==> config.mk <==
export PLATFORM = asap7
export DESIGN_NAME = prbs7_predict
export DESIGN_NICKNAME = d
export VERILOG_FILES = /design/src/rtl/prbs_check_pkg.sv /design/src/rtl/prbs7_predict.sv
export SDC_FILE = /design/constraint.sdc
export NUM_CORES = 1
export LEC_CHECK = 0
export ABC_AREA = 1
export BUFFER_PORTS_ARGS = -buffer_cell BUFx3_ASAP7_75t_R
export CORE_AREA = 0.5 0.5 4.6 4.8
export CORNER = WC
export DETAILED_ROUTE_END_ITERATION = 10
export DIE_AREA = 0 0 5.1 5.3
export GPL_ROUTABILITY_DRIVEN = 0
export GPL_TIMING_DRIVEN = 0
export PLACE_DENSITY = 0.71
export SLEW_MARGIN = 20
export SYNTH_ARGS = -nofsm -noshare
export SYNTH_HDL_FRONTEND = slang
export SYNTH_SLANG_ARGS = --single-unit
==> constraint.sdc <==
# times in ps, capacitances in fF
create_clock -name vclk -period 650
set_clock_uncertainty 15 [all_clocks]
set_input_delay 130 -clock vclk [all_inputs]
set_output_delay 130 -clock vclk [all_outputs]
set_load 1 [all_outputs]
==> src/rtl/prbs_check_pkg.sv <==
// Shared constants for the PRBS7 word checker: widths, LFSR taps and FSM states.
package prbs_check_pkg;

    localparam int WORD_W     = 32;
    localparam int COUNT_W    = 16;
    localparam int HIST_W     = 7;
    localparam int PRBS_TAP_A = 7;
    localparam int PRBS_TAP_B = 6;

    typedef logic [0:0] state_t;
    localparam state_t ST_UNLOCKED = 1'b0;
    localparam state_t ST_LOCKED   = 1'b1;

endpackage

==> src/rtl/prbs7_predict.sv <==
// Combinational PRBS7 predictor: expands the last 7 received bits into the
// next 32-bit word, MSB first in time.
module prbs7_predict
    import prbs_check_pkg::*;
(
    input  logic [HIST_W-1:0] hist_i,
    output logic [WORD_W-1:0] pred_o
);

    // seq[0] is the oldest history bit; seq[HIST_W] is the first predicted bit.
    logic [HIST_W+WORD_W-1:0] seq;

    always_comb begin
        seq    = '0;
        pred_o = '0;
        for (int i = 0; i < HIST_W; i++) begin
            seq[i] = hist_i[HIST_W-1-i];
        end
        for (int i = HIST_W; i < HIST_W + WORD_W; i++) begin
            seq[i] = seq[i-PRBS_TAP_A] ^ seq[i-PRBS_TAP_B];
        end
        for (int i = 0; i < WORD_W; i++) begin
            pred_o[WORD_W-1-i] = seq[HIST_W+i];
        end
    end

endmodule

======== Word-level counts from Yosys, hierarchy flattened ========
Cells that the tools add are included.
word-level totals
  register bits ........................... 0
  latch bits .............................. 0
  memory bits (writable) .................. 0
  ROM bits ................................ 0
  bits of input ports ..................... 7
  output and inout bits ................... 32
  word-level logic and storage cells ...... 32
  memories kept ........................... 0
cells by class
  $add $sub $neg .......................... 0
  $mul .................................... 0
  div/mod/pow operators ................... 0
  order comparisons ....................... 0
  eq/ne operators ......................... 0
  shift operators ......................... 0
  mux-type cells .......................... 0
  bitwise operators ....................... 32
  reduce and logical (&&, ||, !) cells .... 0
operators with widths
  operator   count
  1-bit XOR  32

======== Logic depth before layout (Yosys ltp) ========
Gate-level depths: netlist (run 1).
  word-level depth ........................ 6
  mapped depth ............................ 3
  mapped depth without buffers ............ 3

======== Worst setup path before layout (run 1) ========
OpenSTA, ideal clock, no wires.
  kind .................................... input to output
  from .................................... input hist_i[5]
  to ...................................... output pred_o[13]
  arrival time ............................ 289.4 ps
  required time ........................... 505.0 ps
  slack ................................... 215.6 ps
  stages on the path ...................... 3
  cell sequence ........................... XOR2x2 -> XOR2x2 -> XOR2x1
between the ends
  cells in the longest elaborated chain, start to end .. 4
RTL lines
  what                    line                 source
  start: declaration      prbs7_predict.sv:6   input logic [HIST_W-1:0] hist_i,
  1-bit XOR (2 in a row)  prbs7_predict.sv:20  seq[i] = seq[i-PRBS_TAP_A] ^ seq[i-PRBS_TAP_B];
  named net pred_o[25]    prbs7_predict.sv:7   output logic [WORD_W-1:0] pred_o
  1-bit XOR (2 in a row)  prbs7_predict.sv:20
  end: declaration        prbs7_predict.sv:7
The timed path passes the listed nets, and every way through them passes these cells.

======== Worst setup path in the final report (run 1) ========
  from .................................... input hist_i[5]
  to ...................................... output pred_o[1]
between the ends
  cells in the longest elaborated chain, start to end .. 6
RTL lines
  what                    line
  1-bit XOR (6 in a row)  prbs7_predict.sv:20
No other way between the ends.

==> flow_summary.yaml, run 1 <==
sta:
  rsz0062_at_grt: "false"
  max_freq_mhz: 2001
  period_minus_slack_ps: 499.7
  final_max_slew_viol_count: 0
  timing.final.ws_setup_ps: 150.3
  timing_worst_slew_pin_value_ps: 50.58
  setup_viol: 0
  period_share: 0.7687
  tns_ps: 0
  hold_viol: 0
  slew_headroom: 0.8419
worst_setup_path:
  path_class: "primary input to output port"
  start_kind: "primary input"
  endpoint_kind: "output port"
  cp_max_fo: 6
  crit_arrival_ps: 355
  worstPathRequired_ps: 505
placed_design:
  placed_cell_area_um2: 9.419
  io_buffer_count: 36
  hpwlAfterDp_um: 96.80
  dp_slack_ps: 149.3
drt:
  vias: 442
  first_pass_iters: 2
  wire_per_inst_um: 1.099
  via_per_inst: 4.376
  wl_m3_um: 50
  wl_m4_um: 15
  antenna_left: 0
  drtIter0Drc: 5
  post-route-drc-count: 0
  wl_m2_um: 35
  wl_um: 111
layout:
  fin_util: 0.5742
  final_common_cell: "BUFx3"
  seq_cell_count: 0
  nNetsFinal: 80
  n_antenna_cell: 0
  layout_common_cells: "BUFx3 (36), XOR2x2 (29), BUFx2 (3), XOR2x1 (3)"
  nClkBuffers: 0
  stdcell_area_um2: 9.419
  drive_gt1_frac: 0.9577
  seq_area_um2: 0
  multi_input_area_um2: 5.176
  syn2layout_area_growth_pct: 74.58
  nFillCells: 104
synthesis:
  seq_area_frac_synth: 0
  synth-xor-area-share: 0.9595
  syn_avg_cell_area_um2: 0.1541
  syn_nets: 42
  yosys.area_share.adder: 0
  synth_area_leaders: "XOR2x2 (86%), XOR2x1 (9.7%), BUFx2 (4.1%)"
  yosysTopAreaCellShare: 0.8622
  synth_area_um2: 5.395
  postSynthCellCount: 35
  synth_top_area_cell: "XOR2x2"
  synth_comb_area_leader: "XOR/XNOR gates"
  synth_simple_gate_area_frac: 0
  synth_cell_types: 3
  synth_compound_area_frac: 0
  ys_warn_count: 1
clock_tree:
  postCtsSetupRepairBufs: 0
  postCtsHoldBufs: 0
  post_cts_resized: 0
grt:
  grt_pass1_vias: 439
  grt_max_degree: 7
  grtUsageTotal: 0.05227
  grt_overflow_total: 0
  grt_pass1_wl_um: 178
floorplan:
  dieArea_um2: 27.03
  die_width_um: 5.100
  num_rows: 15
  io_pins: 39
  die-height_um: 5.300
  initial_core_util: 0.3289
  core-area_um2: 16.40
status:
  status: "finished, final reports clean"
pwr:
  p_leak_nw: 106.1
  powerDensity_nw_per_um2: 2723
  vdd_drop_max_uv: 829.8
worst_hold_path:
  min_to: "pred_o[10]"
  hold-path-cell-count: 3
  hp-start: "hist_i[6]"
  hp-class: "primary input to output port"
flow_run:
  drv_cap: 0
## stage by stage
step | instances | hold WS (ps) | power [mW]
after floorplan | 35 | 274.1 | 0.01371
after CTS | 101 | 323.0 | 0.02601
after global placement | 101 | 322.5 | 0.02580
after global routing | 101 | 324.2 | 0.02676
after detailed placement | 101 | 322.9 | 0.02596
final | 101 | 322.4 | 0.02564
## per-layer routing
| layer | share of wire | vias up | track usage |
|---|---|---|---|
| M1 | - | 169 | - |
| M2 | 0.32 | 211 | 0.1111 |
| M3 | 0.45 | 43 | 0.1040 |
| M4 | 0.14 | 19 | 0.02478 |
| M5 | 0.081 | 0 | 0.01498 |
| M6 | 0 | 0 | 0 |
| M7 | 0 | - | 0 |
## report_power, final
| part | switching [mW] | internal (mW) | total, mW |
|---|---|---|---|
| Combinational | 0.00858 | 0.0170 | 0.0256 |
| Clock | 0 | 0 | 0 |
| Sequential | 0 | 0 | 0 |
| Total | 0.00858 | 0.0170 | 0.0256 |
## worst max-delay path, stage by stage
cell    delay, ps
BUFx3          28
XOR2x2         68
XOR2x2         57
XOR2x1         40
BUFx3          30
## worst max-delay path by stage
stage               startpoint         end  depth (start not counted)
finish               hist_i[5]   pred_o[1]                          5
global route         hist_i[5]  pred_o[13]                          5
CTS                  hist_i[5]   pred_o[1]                          5
detailed placement   hist_i[5]   pred_o[1]                          5
global placement     hist_i[5]   pred_o[1]                          5
floorplan            hist_i[5]  pred_o[13]                          3
## cell usage after synthesis (all sizes together)
cell and instances:
BUF 3, XOR2 32
## cell type report
| class | count | share of cell area |
|---|---|---|
| multi-input cells | 32 | 0.5495 |
| plain buffers | 3 | 0.02322 |
| well taps | 30 | 0.09288 |
| repair buffers | 36 | 0.3344 |
## kinds of logic (layout without fill, tap and decap cells)
| group | count (synthesis) | in the layout |
|---|---|---|
| xor gates and xnor gates | 32 | 32 |
| buffers and inverters | 3 | 39 |
No activity file was read; power rests on OpenSTA's default activity.
==> run 2: changes to the inputs <==
--- a/config.mk
+++ b/config.mk
@@ -5,7 +5,7 @@
 export SDC_FILE = /design/constraint.sdc
 export NUM_CORES = 1
 export LEC_CHECK = 0
-export ABC_AREA = 1
+export ABC_AREA = 0
 export BUFFER_PORTS_ARGS = -buffer_cell BUFx3_ASAP7_75t_R
 export CORE_AREA = 0.5 0.5 4.6 4.8
 export CORNER = WC
@@ -13,7 +13,7 @@
 export DIE_AREA = 0 0 5.1 5.3
 export GPL_ROUTABILITY_DRIVEN = 0
 export GPL_TIMING_DRIVEN = 0
-export PLACE_DENSITY = 0.71
+export PLACE_DENSITY = 0.74
 export SLEW_MARGIN = 20
 export SYNTH_ARGS = -nofsm -noshare
 export SYNTH_HDL_FRONTEND = slang
==> constraint.sdc (replaced) <==
# times in ps, capacitances in fF
create_clock -name vclk -period 505
set_clock_uncertainty 15 [all_clocks]
set_input_delay 101 -clock vclk [all_inputs]
set_output_delay 101 -clock vclk [all_outputs]
set_load 1 [all_outputs]
==> run 2 against run 1 <==
Utilization rose by 2.3 points. Die area did not move. Sequential share of layout area did not move. Highest routed layer unchanged. Flip-flop and latch count did not move. Critical endpoint unchanged. Power rose by 27%. Non-clock buffer count did not move. Routed wire length fell by 4.5%. Largest power group unchanged.
==> flow_summary.yaml, run 2 <==
synthesis:
  syn_avg_cell_area_um2: 0.1430
  yosysTopAreaCellShare: 0.4652
  synth_most_common_cell: "XNOR2x2"
  synth_commonest_cells: "XNOR2x2 (17), XOR2x2 (13), BUFx3 (3), INVx1 (3), XNOR2x1 (2)"
  synth_area_um2: 5.861
  syn_nets: 48
  seq_area_frac_synth: 0
  postSynthCellCount: 41
  ys_warn_count: 1
  synth_top_area_cell: "XNOR2x2"
  synth_cell_types: 8
  synth_area_leaders: "XNOR2x2 (47%), XOR2x2 (36%), XNOR2x1 (6.0%), BUFx3 (4.5%), XOR2x1 (3.0%)"
sta:
  period_minus_slack_ps: 448.1
  tns_ps: 0
  whs_ps: 268.9
  hold_viol: 0
  final_max_slew_viol_count: 0
  setup_viol: 0
  rsz0062_at_grt: "false"
  timing_worst_slew_pin_value_ps: 92.24
  slew_headroom: 0.7118
  max_freq_mhz: 2232
  period_share: 0.8873
clock_tree:
  postCtsSetupRepairBufs: 0
  postCtsHoldBufs: 0
  post_cts_resized: 0
layout:
  seq_cell_count: 0
  nNetsFinal: 85
  drive_gt1_frac: 0.9211
  syn2layout_area_growth_pct: 67.17
  stdcell_area_um2: 9.798
  seq_area_um2: 0
  nFillCells: 106
  n_antenna_cell: 0
  layout_common_cells: "BUFx3 (38), XNOR2x2 (17), XOR2x2 (13)"
  nClkBuffers: 0
  multi_input_area_um2: 5.336
  final_common_cell: "BUFx3"
drt:
  post-route-drc-count: 0
  antenna_left: 0
  wl_um: 106
  via_per_inst: 4.245
  vias: 450
  drtIter0Drc: 0
  wire_per_inst_um: 1.000
  first_pass_iters: 1
pwr:
  p_leak_nw: 110.6
  p_sw_mw: 0.01077
  vdd_drop_max_uv: 774.0
  switching_share: 0.3317
  p_int_mw: 0.02158
  p_total_mw: 0.03246
  combPwrFrac: 1.000
  powerDensity_nw_per_um2: 3313
  pwr-share-clk: 0
  sequentialPowerShare: 0
worst_setup_path:
  path_class: "primary input to output port"
  worstPathRequired_ps: 389
  cp_max_fo: 6
  endpoint_kind: "output port"
  start_kind: "primary input"
  crit_arrival_ps: 332
floorplan:
  io_pins: 39
  num_rows: 15
  initial_core_util: 0.3573
  dieArea_um2: 27.03
  die-height_um: 5.300
  die_width_um: 5.100
  core-area_um2: 16.40
status:
  status: "finished, final reports clean"
worst_hold_path:
  hp-class: "primary input to output port"
grt:
  grt_pass1_wl_um: 176
  grt_pass1_vias: 459
  grtUsageTotal: 0.05078
  grt_max_degree: 8
  grt_overflow_total: 0
placed_design:
  hpwlAfterDp_um: 94.80
  placed_cell_area_um2: 9.798
  io_buffer_count: 35
flow_run:
  drv_cap: 0
run 2: metal layers:
metal,track usage,up-vias,routed length (um)
M1,-,183,-
M2,0.1093,206,37
M3,0.09547,41,48
M4,0.01947,20,10
M5,0.02496,0,10
M6,0,0,0
M7,0,-,0
run 2: worst max-delay path, stage by stage:
cell	delay, ps
BUFx3	29
XNOR2x1	52
XNOR2x2	79
XOR2x1	41
BUFx3	29
run 2: path summary, 6_finish.rpt:
| kind | startpoint | end | depth (start not counted) |
|---|---|---|---|
| worst min-delay path | hist_i[4] | pred_o[22] | 3 |
| worst max-delay path | hist_i[6] | pred_o[1] | 5 |
run 2: power groups by stage:
stage | Clock, mW | Sequential [mW] | Combinational (mW)
detailed placement | 0 | 0 | 0.0329
CTS | 0 | 0 | 0.0329
finish | 0 | 0 | 0.0325
floorplan | 0 | 0 | 0.0179
global placement | 0 | 0 | 0.0326
global route | 0 | 0 | 0.0339
run 2: area by class of cell:
cell class | count | share of cell area
multi-input combinational | 33 | 0.5446
timing repair buffer | 35 | 0.3125
tap | 30 | 0.08929
buffer | 4 | 0.03423
inverter | 4 | 0.01935
run 2: cell families after synthesis:
family                 after synthesis  share of synthesized area
XOR/XNOR                            33                     0.9104
buffers and inverters                8                    0.08955
run 2: stage by stage:
step | worst slack [ps] | util | instances
2_1_floorplan | 111.3 | - | 41
3_3_place_gp | 58.04 | 0.5973 | 106
3_5_place_dp | 55.14 | 0.5973 | 106
4_1_cts | 55.27 | 0.5973 | 106
5_1_grt | 49.54 | 0.5973 | 106
6_report | 56.90 | 0.5973 | 106
